## config.mk

```make
export PLATFORM = asap7
export DESIGN_NAME = hex_display_pager
export DESIGN_NICKNAME = d
export VERILOG_FILES = /design/src/rtl/hex_display_pkg.sv /design/src/rtl/button_debounce.sv /design/src/rtl/hex_display_pager.sv
export SDC_FILE = /design/constraint.sdc
export NUM_CORES = 1
export LEC_CHECK = 0
export BUFFER_PORTS_ARGS = -buffer_cell BUFx2_ASAP7_75t_R
export CORE_AREA = 0.8 0.8 11.8 14.2
export CORNER = WC
export CTS_CLUSTER_DIAMETER = 5
export CTS_CLUSTER_SIZE = 40
export DETAILED_ROUTE_END_ITERATION = 8
export DIE_AREA = 0 0 12.6 15
export PLACE_DENSITY_LB_ADDON = 0.15
export SYNTH_ARGS = -nofsm -noshare
export SYNTH_HDL_FRONTEND = slang
export SYNTH_SLANG_ARGS = --single-unit
```

## constraint.sdc

```tcl
# times in ps, capacitances in fF
create_clock -name clk -period 1114 [get_ports clk]
set_input_delay 111.4 -clock clk [delete_from_list [all_inputs] [get_ports clk]]
set_output_delay 111.4 -clock clk [all_outputs]
set_load 3 [all_outputs]
```

## src/rtl/hex_display_pkg.sv

```systemverilog
// Shared constants and types for the hex display pager: page geometry and the page slice helper.
package hex_display_pkg;

  localparam int unsigned NUM_PAGES = 4;
  localparam int unsigned PAGE_W    = 2;
  localparam int unsigned PAGE_BITS = 16;
  localparam int unsigned DATA_W    = 64;

  typedef logic [PAGE_W-1:0] page_t;

  function automatic logic [PAGE_BITS-1:0] page_slice(input logic [DATA_W-1:0] data,
                                                      input page_t             pg);
    return data[PAGE_BITS*pg +: PAGE_BITS];
  endfunction

endpackage

```

## src/rtl/button_debounce.sv

```systemverilog
// Push-button conditioner: 2-FF synchroniser, stable-level debounce counter and a registered
// rising-edge pulse on the debounced level.
module button_debounce #(
  parameter int unsigned DEBOUNCE_CYCLES = 50000
) (
  input  logic clk,
  input  logic reset,
  input  logic raw,
  output logic level,
  output logic rise_pulse
);

  localparam int unsigned CntW = $clog2(DEBOUNCE_CYCLES);
  localparam logic [CntW-1:0] CntMax = CntW'(DEBOUNCE_CYCLES - 1);

  logic            s1_q, s2_q;
  logic            db_q, db_d;
  logic            db_prev_q;
  logic            pulse_q, pulse_d;
  logic [CntW-1:0] cnt_q, cnt_d;

  // The new level is accepted only after DEBOUNCE_CYCLES consecutive disagreeing samples.
  always_comb begin
    db_d  = db_q;
    cnt_d = '0;
    if (s2_q != db_q) begin
      if (cnt_q == CntMax) begin
        db_d = s2_q;
      end else begin
        cnt_d = cnt_q + 1'b1;
      end
    end
    pulse_d = db_q & ~db_prev_q;
  end

  always_ff @(posedge clk) begin
    if (reset) begin
      s1_q      <= 1'b0;
      s2_q      <= 1'b0;
      db_q      <= 1'b0;
      db_prev_q <= 1'b0;
      cnt_q     <= '0;
      pulse_q   <= 1'b0;
    end else begin
      s1_q      <= raw;
      s2_q      <= s1_q;
      db_q      <= db_d;
      db_prev_q <= db_q;
      cnt_q     <= cnt_d;
      pulse_q   <= pulse_d;
    end
  end

  assign level      = db_q;
  assign rise_pulse = pulse_q;

endmodule

```

## src/rtl/hex_display_pager.sv

```systemverilog
// Snapshot a 64-bit debug value and show it one 16-bit page at a time, stepped by a button or a
// scroll timer. Define HEX_PAGER_LIVE_EN to track data_in continuously instead of on load.
module hex_display_pager
  import hex_display_pkg::*;
#(
  parameter int unsigned DEBOUNCE_CYCLES = 50000,
  parameter int unsigned SCROLL_CYCLES   = 50000000
) (
  input  logic                 clk,
  input  logic                 reset,
  input  logic [DATA_W-1:0]    data_in,
  input  logic                 load,
  input  logic                 btn_next,
  input  logic                 auto_en,
  output logic [PAGE_BITS-1:0] disp,
  output logic [PAGE_W-1:0]    page,
  output logic                 step_pulse
);

  localparam int unsigned TmrW = $clog2(SCROLL_CYCLES);
  localparam logic [TmrW-1:0] TmrMax = TmrW'(SCROLL_CYCLES - 1);

  logic [DATA_W-1:0] snap_q, snap_d;
  page_t             page_q, page_d;
  logic [TmrW-1:0]   timer_q, timer_d;
  logic              step;
  logic              tick;
  logic              unused_db_level;

  button_debounce #(
    .DEBOUNCE_CYCLES(DEBOUNCE_CYCLES)
  ) u_debounce (
    .clk       (clk),
    .reset     (reset),
    .raw       (btn_next),
    .level     (unused_db_level),
    .rise_pulse(step)
  );

  assign tick = auto_en && (timer_q == TmrMax);

  always_comb begin
    snap_d  = snap_q;
    page_d  = page_q;
    timer_d = timer_q;
`ifdef HEX_PAGER_LIVE_EN
    snap_d = data_in;
`else
    if (load) snap_d = data_in;
`endif
    // load outranks stepping: a coincident step or tick is dropped.
    if (load) begin
      page_d  = '0;
      timer_d = '0;
    end else begin
      if (step || tick) page_d = page_q + 1'b1;
      if (!auto_en || step || tick) begin
        timer_d = '0;
      end else begin
        timer_d = timer_q + 1'b1;
      end
    end
  end

  always_ff @(posedge clk) begin
    if (reset) begin
      snap_q  <= '0;
      page_q  <= '0;
      timer_q <= '0;
    end else begin
      snap_q  <= snap_d;
      page_q  <= page_d;
      timer_q <= timer_d;
    end
  end

  assign disp       = page_slice(snap_q, page_q);
  assign page       = page_q;
  assign step_pulse = step;

endmodule

```

---- After elaboration in Yosys (flattened, before gate mapping) ----
Index checks and enable logic that the tools add are counted.
storage, ports and cells
  bits in registers ....................... 113
  bits of input ports ..................... 69
  output and inout bits ................... 19
  logic and storage cells ................. 28
operators by class
  add/subtract/negate cells ............... 3
  equal/unequal tests ..................... 3
  shift-type cells ........................ 1
  bitwise gates (word level) .............. 3
  reductions and logical operators ........ 9
operator list
  operator                                       count
  variable part select 64 x 7 -> 16 bit          1
  adder 26 x 1 -> 26 bit, second input constant  1
  equality test 26 bit, second input constant    1
  adder 16 x 1 -> 16 bit, second input constant  1
  equality test 16 bit, second input constant    1
  OR reduction 3 bit                             2
  logical OR 1 bit                               3
  adder 2 x 1 -> 2 bit, second input constant    1
  NOT 1 bit                                      2
  AND reduction 2 bit                            1
  OR reduction 2 bit                             1
  bitwise AND 1 bit                              1
  logical AND 1 bit                              1
  logical NOT 1 bit                              1
  != test 1 bit                                  1

---- Depth between registers and ports, before layout ----
Gate-level depths: netlist (run 1).
  depth in word-level cells ............... 4
  mapped depth ............................ 7
  depth with buffers taken out ............ 5

---- Modules after synthesis ----
A second synthesis (run 1) with hierarchy kept.
second synthesis, totals
  cells, all modules ...................... 613
  area total of the unflattened synthesis .. 79.855 um2
modules (own cells, without submodules)
  module             times used  cells each  area an instance (um2)  seq. area each (um2)
  hex_display_pager  1           518         66.295                  26.827
  button_debounce    1           95          13.559                  6.124

---- Least setup slack after synthesis (run 1) ----
Ideal clock, no wire load.
  path type ............................... reg2reg
  start point ............................. reg timer_q[0]
  end point ............................... reg timer_q[22]
  setup time .............................. 26.8 ps
  arrival time ............................ 442.8 ps
  required time ........................... 1087.2 ps
  slack ................................... 644.4 ps
  cell stages (with the launch flop) ...... 7
  buffers on the path ..................... 1
  period minus slack after synthesis ...... 469.6 ps
  path through ............................ DFFHQNx1 -> OR4x2 -> OR4x1 -> OR4x2 -> OAI21x1 -> OA211x2 -> BUFx6f
on the way
  word-level cells in the longest chain between the ends .. 4
  elaborated cells on any way between the ends .. 5
  classes of those cells .................. 1 x add/sub; 1 x eq/ne; 3 x reduce/logical
ends and longest elaborated chain
  element                                                         RTL line                 RTL
  start: declaration                                              hex_display_pager.sv:25  logic [TmrW-1:0] timer_q, timer_d;
  start signal: assignment                                        hex_display_pager.sv:73  timer_q <= timer_d;
  branches (longest 4 deep; another with adder 26 x 1 -> 26 bit)  --
Parallel ways; which one is timed is not known.
A chain may end at the register's enable or synchronous reset.

---- Worst setup path after layout (run 1) ----
  start point ............................. reg page_q[1], in the netlist page[1]
  end point ............................... out disp[14]
on the way
  word-level cells in the longest chain between the ends .. 1
ends and longest elaborated chain
  element                                RTL line                 RTL
  start: declaration                     hex_display_pager.sv:24  page_t page_q, page_d;
  start signal: assignment               hex_display_pager.sv:72  page_q <= page_d;
  variable part select 64 x 7 -> 16 bit  hex_display_pkg.sv:13    return data[PAGE_BITS*pg +: PAGE_BITS];
  end: declaration                       hex_display_pager.sv:15  output logic [PAGE_BITS-1:0] disp,
Every way passes these cells.

==> results of run 1 <==
-- placed cells by master (no fill, tap or decap), drive strengths merged, types with 13 or more instances in the layout --
cell type	n
DFFHQN	113
OAI21	27
NAND2	106
INV	33
OR4	14
OR2	24
OA211	84
OR3	18
AND2	13
BUF	116
AND3	31
AO21	16
-- synthesized netlist by cell type, types with 2 or more instances --
cell type and number:
AND2x2 13, AND3x1 30, AND4x1 3, AO21x1 16, BUFx2 102, BUFx6f 2
DFFHQNx1 113, INVx1 27, NAND2x1 106, NOR2x1 4, OA211x2 84, OAI21x1 27
OR2x2 24, OR3x1 18, OR4x1 8, OR4x2 6, OR5x1 4, XNOR2x2 3
XOR2x2 7
-- routing by layer --
| layer | GRT usage, % | vias to the layer above | wire length (um) |
|---|---|---|---|
| M3 | 18.3 | 224 | 700 |
| M5 | 3.71 | 0 | 60 |
| M2 | 19.1 | 2667 | 532 |
| M1 | - | 2003 | - |
| M4 | 3.14 | 64 | 94 |
| M7 | 0 | - | 0 |
| M6 | 0 | 0 | 0 |
-- cell families (layout without fill, tap and decap cells) --
family	Yosys count	count (layout)	synth area share, %
simple gates	218	218	25.3
buf+inv	131	149	11.4
compound gates	129	129	18.9
flops	113	113	42.3
xor+xnor	10	10	2.06
-- path summary, 6_finish.rpt --
path,from,endpoint,slack [ps],cells past startpoint
max reg2reg,timer_q[0],timer_q[22],644,5
min reg2reg,u_debounce.s1_q,u_debounce.s2_q,73,1
min,btn_next,u_debounce.s1_q,21,2
max,page[1],disp[14],429,4
-- flip-flops by register name, summed over array words and instances, names as in the netlist --
signal,cells
snap_q,64
timer_q,26
u_debounce.cnt_q,16
page,2
u_debounce.db_prev_q,1
u_debounce.level,1
u_debounce.rise_pulse,1
u_debounce.s1_q,1
u_debounce.s2_q,1
-- metrics by stage --
stage / instances / total power [mW] / area [um^2] / util [%]
CTS: 717 / 0.235 / 85.1 / 58.7
global placement: 685 / 0.124 / 79.7 / 54.9
global route: 717 / 0.239 / 85.1 / 58.7
floorplan: 601 / 0.122 / 77.9 / -
detailed placement: 685 / 0.124 / 79.7 / 54.9
finish: 717 / 0.234 / 85.1 / 58.7
-- where the power goes --
part	internal [mW]	leakage, nW	switching, mW
Sequential	0.0987	307	0.00308
Clock	0.0737	108	0.0388
Combinational	0.0102	618	0.00830
-- worst max-delay path, cell delays in order, from the launching register on --
cell and delay (ps):
DFFHQNx1 161, INVx1 113, OA211x2 99, AO21x1 38, BUFx2 39
-- area by class of cell --
cell class	instances	area, um^2
clock buffers	26	5.00
clock inverters	6	0.437
fillers	783	59.9
inverters	27	1.25
multi-input cells	357	36.0
flip-flops and latches	113	33.0
well taps	98	2.86
repair buffers	90	6.58
==> reports/results.txt, run 1 <==
final WL -> 1390 um
Clock Latency Late Sink -> 121 ps
Post-synth top flop -> DFFHQNx1
power density over cell area -> 2750 nW/um^2
All-Layer GR Usage -> 9.08%
Pins Over Slew Limit -> 0
share of post-route cells with drive strength above 1 -> 42.8%
IO Count -> 88
clock slew at reported path FFs -> 21 ps
number of setup buffers added after CTS -> 0
Final Cycle Share -> 61.4%
f_max -> 1.46 GHz
Netlist cell types -> 23
largest net degree at the start of global routing -> 72
Max Cap Viol -> 0
Row Count -> 49
DR vias -> 4958
CTS tree -> built
gr ovfl total -> 0
global-route wire length before repair -> 2210 um
Net Count, Synth -> 670
core area -> 145 um^2
final hold violations -> 0
CP arrival -> 573 ps
Die Span Y -> 15 um
hold slack -> 20.8 ps
Tightest Pin Transition -> 255 ps
final net count -> 675
synthesized instance count -> 601
CTS sink count -> 113
drt drc -> 0
VDD IR-drop max -> 0.00165 V
Critical Path Source Type -> register
final clock skew -> 7.80 ps
clock buffer depth -> 2
CTS H-tree lvls -> 4
Leakage -> 1030 nW
starting DRC count in detailed routing -> 146
worst setup margin -> 429 ps
TritonCTS buffer count -> 17
pre-CTS setup slack -> 566 ps
Post-Syn Area -> 77.9 um^2
status -> completed
dpl hpwl -> 1030 um
worst-path maximum fanout -> 19
# hold bufs at CTS -> 0
full die area -> 189 um^2
placer congestion estimate -> 0.532
sequential share of the synthesized area -> 42.3%
antenna viol nets, final -> 0
Avg WL per Cell -> 1.94 um
Post-synth ARST share -> 0%
Root Driver -> BUFx4
Setup Viol. Count Final -> 0
Setup CP Type -> register to primary output
Yosys warning count -> 1
synthesized area per cell -> 0.130 um^2
port bufs -> 87
RSZ-0062 raised after global routing -> false
synth top area cells -> DFFHQNx1 (42%), OA211x2 (13%), NAND2x1 (12%), BUFx2 (9.6%), OAI21x1 (4.0%)
vias in the first global route -> 4740
Starting Density -> 53.7%
Area Overhead vs Synth -> 9.29%
Synth area leader -> DFFHQNx1
slew margin rel. -> 20.2%
final critical-path required period -> 685 ps
vias per std cell -> 6.91
Worst setup EP type -> primary output
Antenna Cells -> 0
CTS resizes -> 0
Hold Crit Class -> input pin to register
Seq cells post-synth -> 113
critical path required time -> 1003 ps
Die W -> 12.6 um
DR pass1 iterations -> 4
top cell type's share of synthesized area -> 42.3%
setup tns final -> 0 ps
Power figures use the tool's default switching activity.
==> run 2, diff against run 1 <==
--- a/config.mk
+++ b/config.mk
@@ -5,13 +5,14 @@
 export SDC_FILE = /design/constraint.sdc
 export NUM_CORES = 1
 export LEC_CHECK = 0
+export ABC_AREA = 1
 export BUFFER_PORTS_ARGS = -buffer_cell BUFx2_ASAP7_75t_R
-export CORE_AREA = 0.8 0.8 11.8 14.2
+export CORE_AREA = 0.8 0.8 12.8 15.4
 export CORNER = WC
 export CTS_CLUSTER_DIAMETER = 5
 export CTS_CLUSTER_SIZE = 40
 export DETAILED_ROUTE_END_ITERATION = 8
-export DIE_AREA = 0 0 12.6 15
+export DIE_AREA = 0 0 13.6 16.2
 export PLACE_DENSITY_LB_ADDON = 0.15
 export SYNTH_ARGS = -nofsm -noshare
 export SYNTH_HDL_FRONTEND = slang
==> constraint.sdc (replaced) <==
# times in ps, capacitances in fF
create_clock -name clk -period 600 [get_ports clk]
set_input_delay 60 -clock clk [delete_from_list [all_inputs] [get_ports clk]]
set_output_delay 60 -clock clk [all_outputs]
set_load 3 [all_outputs]
==> run 2 against run 1 <==
  * Highest routed layer unchanged
  * Critical endpoint is now disp[6]
  * Clock power rose by 75%
  * Routed wire length increased by 17%
  * Largest cell class unchanged
  * Largest power group unchanged
  * Sequential cell count stayed put
  * Critical path depth unchanged
  * Register-to-register slack worse by 510 ps
  * Cell area is 21% higher
  * Sequential power rose by 85%
==> reports/results.txt, run 2 <==
status -> completed
R2R cell count -> 9 (+4)
clock slew at reported path FFs -> 20 ps (about the same)
synthesized instance count -> 712 (+18%)
Sw Share -> 21.3% (-0.14 points)
power density over cell area -> 4210 nW/um^2 (+53%)
full die area -> 220 um^2 (+17%)
CTS sink count -> 113 (unchanged)
VDD IR-drop max -> 0.00130 V (-21%)
Critical Path Source Type -> register
Setup CP Type -> register to primary output
TritonCTS buffer count -> 17 (unchanged)
count leader, synth -> NAND2x1
Post-synth top flop -> DFFHQNx1
Antenna Cells -> 0 (unchanged)
Hold Path Stages -> 3 (+1)
commonest non-fill, non-tap cell in the layout -> BUFx2
Worst setup EP type -> primary output
fill cell count -> 919 (+17%)
port bufs -> 87 (unchanged)
global-route wire length before repair -> 2650 um (+20%)
worst setup margin -> 35.2 ps (-394 ps)
Hold Crit Class -> input pin to register
dpl hpwl -> 1160 um (+13%)
r2r endpoint -> timer_q[14]
antenna viol nets, final -> 0 (unchanged)
Critical R2R Launch -> timer_q[17]
final critical-path required period -> 565 ps
Final Cycle Share -> 94.1%
setup tns final -> 0 ps (unchanged)
worst-path maximum fanout -> 50 (+31)
drt drc -> 0 (unchanged)
number of setup buffers added after CTS -> 0 (unchanged)
final clock skew -> 7.52 ps (-0.283 ps)
area of the multi-input gates -> 45.8 um^2 (+27%)
most frequent cells in the layout -> BUFx2 (177), NAND2x1 (130), DFFHQNx1 (113)
Placed Instances -> 811 (+18%)
largest net degree at the start of global routing -> 59 (-18%)
M3 routed WL -> 845 um (+21%)
Placed Area -> 91.6 um^2 (+15%)
Die Span Y -> 16.2 um (+8.0%)
Die W -> 13.6 um (+7.9%)
Regs by FF count -> snap_q x64, timer_q x26, u_debounce.cnt_q x16
pre-CTS setup slack -> 136 ps (-430 ps)
starting DRC count in detailed routing -> 124 (-15%)
CTS tree -> built
Tightest Pin Transition -> 264 ps (+9.09 ps)
Clock Latency Late Sink -> 121 ps (about the same)
sequential cell area -> 33.0 um^2 (about the same)
Seq cells post-synth -> 113 (unchanged)
gr ovfl total -> 0 (unchanged)
Design Area, Final -> 103 um^2 (+21%)
most common library cells after synthesis -> NAND2x1 (130), DFFHQNx1 (113), BUFx2 (92)
hold slack -> 7.86 ps (-12.9 ps)
slew margin rel. -> 17.4% (-2.8 points)
Non-Filler Instances -> 924 (+29%)
most flop-heavy register -> snap_q
Largest register FFs -> 64 (unchanged)
synth top area cells -> DFFHQNx1 (37%), NAND2x1 (13%), BUFx2 (7.5%), NOR2x1 (6.3%), OA211x2 (6.2%)
Clock power frac -> 45.9% (-2.3 points)
CP arrival -> 505 ps (-68 ps)
final hold violations -> 0 (unchanged)
synthesized area per cell -> 0.126 um^2 (-2.8%)
Post-synth ARST share -> 0% (unchanged)
Pins Over Slew Limit -> 0 (unchanged)
core area -> 175 um^2 (+21%)
All-Layer GR Usage -> 9.48% (+0.40 points)
CTS H-tree lvls -> 4 (unchanged)
Seq pwr share -> 43.6% (about the same)
clock buffer depth -> 2 (unchanged)
sequential share of the synthesized area -> 36.8% (-5.6 points)
Pint -> 0.339 mW (+86%)
Row Count -> 54 (+10%)
Synth area leader -> DFFHQNx1
Leakage -> 1180 nW (+15%)
CP Launch Point -> page[1]
Netlist cell types -> 27 (+17%)
Setup Viol. Count Final -> 0 (unchanged)
f_max -> 1.77 GHz
share of post-route cells with drive strength above 1 -> 46.0% (+3.1 points)
vias in the first global route -> 5855 (+24%)
RSZ-0062 raised after global routing -> false
DR pass1 iterations -> 4 (unchanged)
vias per std cell -> 6.37 (-7.9%)
Comb pwr share -> 10.4% (+2.2 points)
M2 Wirelength -> 633 um (+19%)
Net Count, Synth -> 781 (+17%)
worst reg-to-reg setup slack -> 134 ps (-511 ps)
top cell type's share of synthesized area -> 36.8% (-5.6 points)
IO Count -> 88 (unchanged)
wire length on M4 -> 108 um (+15%)
critical path required time -> 540 ps (-463 ps)
placer congestion estimate -> 0.583 (+9.5%)
Max Cap Viol -> 0 (unchanged)
Post-Syn Area -> 89.6 um^2 (+15%)
Starting Density -> 51.3% (-2.4 points)
NetSw -> 0.0922 mW (+84%)
Area Overhead vs Synth -> 14.6%
DR vias -> 5882 (+19%)
Yosys warning count -> 1 (unchanged)
Avg WL per Cell -> 1.76 um (-9.0%)
final net count -> 874 (+29%)
final WL -> 1630 um (+17%)
Root Driver -> BUFx4
CP endpoint -> disp[6]
==> run 2: changes by cell type after synthesis, moves of 16 or more <==
| cell | before | now |
|---|---|---|
| OA21x2 | 0 | 50 |
| OA211x2 | 84 | 48 |
| AND3x1 | 30 | 14 |
| NOR2x1 | 4 | 65 |
| NOR2x2 | 0 | 16 |
| NAND2x1 | 106 | 130 |
| OR2x2 | 24 | 2 |
| AO32x1 | 0 | 16 |
| INVx1 | 27 | 53 |
==> run 2: cells by family after synthesis <==
| logic type | after synthesis | share of synthesized area (%) |
|---|---|---|
| buffers and inverters | 160 | 12.2 |
| and+or+nand+nor | 275 | 29.8 |
| AOI/OAI and AO/OA | 146 | 18.1 |
| xor gates and xnor gates | 18 | 3.22 |
| DFF | 113 | 36.8 |
==> run 2: repair_timing <==
| item | in CTS | in global routing |
|---|---|---|
| hold buffers | 77 | 6 |
| hold endpoints to repair | 69 | 6 |
| resized for setup | 0 | 0 |
==> run 2: area by class of cell <==
cell class / count / area share (%)
Multi-Input combinational cell: 439 / 44.6
Clock buffer: 28 / 4.78
Sequential cell: 113 / 32.1
Clock inverter: 2 / 0.142
Timing Repair Buffer: 177 / 12.8
Tap cell: 108 / 3.07
Inverter: 57 / 2.60
==> run 2: metrics by stage <==
step                power [mW]  utilization [%]
finish                   0.432             58.8
CTS                      0.434             58.5
floorplan                0.228                -
detailed placement       0.232             52.4
global route             0.444             58.8
global placement         0.231             52.4
==> run 2: worst min path at each step <==
| stage | startpoint | end | slack (ps) |
|---|---|---|---|
| global placement | u_debounce.s1_q | u_debounce.s2_q | 72 |
| floorplan | reset | u_debounce.s2_q | 53 |
| finish | data_in[14] | snap_q[14] | 8 |
| global route | auto_en | timer_q[0] | 1 |
| CTS | data_in[4] | snap_q[4] | 0.6 |
| detailed placement | u_debounce.s1_q | u_debounce.s2_q | 72 |
==> run 2: critical path, stage by stage, from the launching register on <==
cell      delay (ps)
DFFHQNx1          90
INVx3            107
OA21x2            76
AO32x1            41
BUFx2             40
==> run 2: routing by layer <==
layer / GRT usage [%] / share of wire (%) / vias to the layer above
M5: 3.11 / 2.5 / 0
M2: 20.5 / 39 / 3129
M3: 19.7 / 52 / 259
M7: 0 / 0 / -
M6: 0 / 0 / 0
M4: 2.90 / 6.6 / 60
M1: - / - / 2434
==> run 2: power groups by stage <==
stage,Clock (mW),Combinational (mW),Sequential (mW)
final,0.198,0.0452,0.189
after global routing,0.208,0.0473,0.189
after CTS,0.201,0.0447,0.189
after detailed placement,0,0.0379,0.194
after global placement,0,0.0377,0.194
after floorplan,0,0.0350,0.193
==> run 3, diff against run 2 <==
--- a/config.mk
+++ b/config.mk
@@ -13,7 +13,7 @@
 export CTS_CLUSTER_SIZE = 40
 export DETAILED_ROUTE_END_ITERATION = 8
 export DIE_AREA = 0 0 13.6 16.2
-export PLACE_DENSITY_LB_ADDON = 0.15
+export PLACE_DENSITY = 0.82
 export SYNTH_ARGS = -nofsm -noshare
 export SYNTH_HDL_FRONTEND = slang
 export SYNTH_SLANG_ARGS = --single-unit
==> run 3 against run 2 <==
  * Clock power is 19% higher
  * Non-clock buffer count stayed put
  * Combinational power hardly changed
  * Maximum frequency is 1.3% higher
  * Sequential share of layout area is 0.33 points lower
  * Register-to-register slack worse by 17 ps
  * Die area stayed put
  * Largest power group unchanged
  * Critical endpoint is now disp[3]
  * Sequential cell count stayed put
  * Clock skew is 0.12 ps lower
  * First-iteration DRC count is 18% higher
  * Highest routed layer unchanged
  * Total power is 8.6% higher
  * Cell area is 1.0% higher
==> reports/results.txt, run 3 (synthesized netlist as in run 2, its figures left out) <==
Placed Instances -> 813 (+0.25%)
commonest non-fill, non-tap cell in the layout -> BUFx2
full die area -> 220 um^2 (unchanged)
Tightest Pin Transition -> 250 ps (-14.9 ps)
Pint -> 0.371 mW (+9.4%)
most frequent cells in the layout -> BUFx2 (175), NAND2x1 (130), DFFHQNx1 (113)
number of setup buffers added after CTS -> 0 (unchanged)
final WL -> 1610 um (-0.92%)
CP arrival -> 498 ps (-7 ps)
placer congestion estimate -> 0.560 (-3.9%)
share of post-route cells with drive strength above 1 -> 46.1% (+0.13 points)
Largest register FFs -> 64 (unchanged)
Worst setup EP type -> primary output
starting DRC count in detailed routing -> 146 (+18%)
DR vias -> 5983 (+1.7%)
fill cell count -> 762 (-17%)
f_max -> 1.79 GHz (+1.3%)
power density over cell area -> 4520 nW/um^2 (+7.5%)
slew margin rel. -> 22.0% (+4.6 points)
CTS tree -> built
Area Overhead vs Synth -> 15.8%
vias in the first global route -> 5918 (+1.1%)
antenna viol nets, final -> 0 (unchanged)
core area -> 175 um^2 (unchanged)
largest net degree at the start of global routing -> 51 (-14%)
M3 routed WL -> 828 um (-2.0%)
clock slew at reported path FFs -> 21 ps (about the same)
Hold Crit Class -> input pin to register
Leakage -> 1210 nW (+2.0%)
Final Cycle Share -> 93.0% (-1.2 points)
Die Span Y -> 16.2 um (unchanged)
final net count -> 874 (unchanged)
Regs by FF count -> snap_q x64, timer_q x26, u_debounce.cnt_q x16
CP Launch Point -> page[1]
Critical R2R Launch -> timer_q[17]
DR pass1 iterations -> 4 (unchanged)
sequential cell area -> 33.0 um^2 (unchanged)
Root Driver -> BUFx4
Clock power frac -> 50.2% (+4.3 points)
worst-path maximum fanout -> 50 (unchanged)
VDD IR-drop max -> 0.00176 V (+36%)
Critical Path Source Type -> register
RSZ-0062 raised after global routing -> false
CTS H-tree lvls -> 4 (unchanged)
final hold violations -> 0 (unchanged)
Comb pwr share -> 9.6% (-0.8 points)
Setup CP Type -> register to primary output
max incr delay on CP -> 110 ps (+3 ps)
Row Count -> 54 (unchanged)
Non-Filler Instances -> 926 (+0.22%)
vias per std cell -> 6.46 (+1.5%)
port bufs -> 87 (unchanged)
Pins Over Slew Limit -> 0 (unchanged)
Clock Latency Late Sink -> 122 ps (about the same)
M2 Wirelength -> 585 um (-7.6%)
wire length on M4 -> 141 um (+31%)
All-Layer GR Usage -> 9.35% (-0.13 points)
Setup Viol. Count Final -> 0 (unchanged)
drt drc -> 0 (unchanged)
setup tns final -> 0 ps (unchanged)
global-route wire length before repair -> 2650 um (about the same)
area of the multi-input gates -> 45.8 um^2 (unchanged)
CTS sink count -> 113 (unchanged)
CP max stage cell -> INVx3
Die W -> 13.6 um (unchanged)
Sw Share -> 20.7% (-0.60 points)
dpl hpwl -> 1140 um (-1.6%)
NetSw -> 0.0973 mW (+5.5%)
crit path cell chain -> INVx3 > OA21x2 > AO32x1 > BUFx2
Seq pwr share -> 40.2% (-3.4 points)
TritonCTS buffer count -> 17 (unchanged)
Overall Power -> 0.469 mW (+8.6%)
Max Cap Viol -> 0 (unchanged)
critical path required time -> 540 ps (about the same)
status -> completed
Avg WL per Cell -> 1.74 um (-1.1%)
Antenna Cells -> 0 (unchanged)
IO Count -> 88 (unchanged)
most flop-heavy register -> snap_q
Starting Density -> 51.3% (unchanged)
clock buffer depth -> 2 (unchanged)
gr ovfl total -> 0 (unchanged)
final clock skew -> 7.40 ps (-0.118 ps)
hold path start -> data_in[14]
CTS resizes -> 0 (unchanged)
final critical-path required period -> 558 ps (-7.03 ps)
run 3: cell count changes in the layout (fill, tap and decap cells not counted):
cell / previous run / this run
BUFx4f: 2 / 5
BUFx6f: 3 / 2
BUFx2: 177 / 175
BUFx10: 21 / 19
BUFx24: 0 / 3
BUFx3: 1 / 0
INVx3: 5 / 6
BUFx5: 0 / 1
run 3: repair_timing:
action                                  in CTS  in global routing
endpoints found under the setup margin       0                  0
endpoints found under the hold margin       69                 10
hold buffers                                71                 10
run 3: metrics by stage:
stage / cell area, um^2 / hold slack (ps) / worst slack [ps] / util, %
floorplan: 89.6 / 52.8 / 210 / -
global placement: 91.7 / 72.6 / 132 / 52.5
detailed placement: 91.7 / 72.2 / 118 / 52.5
CTS: 103 / 0.234 / 47.6 / 59.0
global route: 104 / 0.136 / 23.2 / 59.4
finish: 104 / 5.42 / 42.2 / 59.4
run 3: path summary, 6_finish.rpt:
check	end	cells past startpoint	slack (ps)
setup reg to reg	timer_q[2]	9	117
setup / recovery	disp[3]	4	42
hold reg to reg	u_debounce.s2_q	1	66
hold / removal	snap_q[14]	3	5
run 3: final cells by class:
cell class,instances,area share [%]
inverters,57,2.57
flip-flops and latches,113,31.7
repair buffers,177,12.6
well taps,108,3.03
clock buffers,29,5.73
clock inverters,3,0.211
multi-input cells,439,44.1
run 3: power groups by stage:
stage          clock, mW  sequential, mW  combinational, mW
6_report           0.235           0.189             0.0453
5_1_grt            0.244           0.189             0.0474
4_1_cts            0.237           0.189             0.0441
3_5_place_dp           0           0.194             0.0377
3_3_place_gp           0           0.194             0.0375
2_1_floorplan          0           0.193             0.0350
run 3: per-layer routing:
layer	global-route usage [%]	vias up	part of all wire (%)
M3	19.4	336	51
M5	3.15	0	3.5
M7	0	-	0
M4	3.12	75	8.7
M1	-	2436	-
M2	19.8	3136	36
M6	0	0	0
run 3: critical path: cells and delay by family (launching register included):
family	cells	cell delay [ps]
AO/OA/AOI/OAI	2	113
flip-flops	1	93
buffers and inverters	2	150
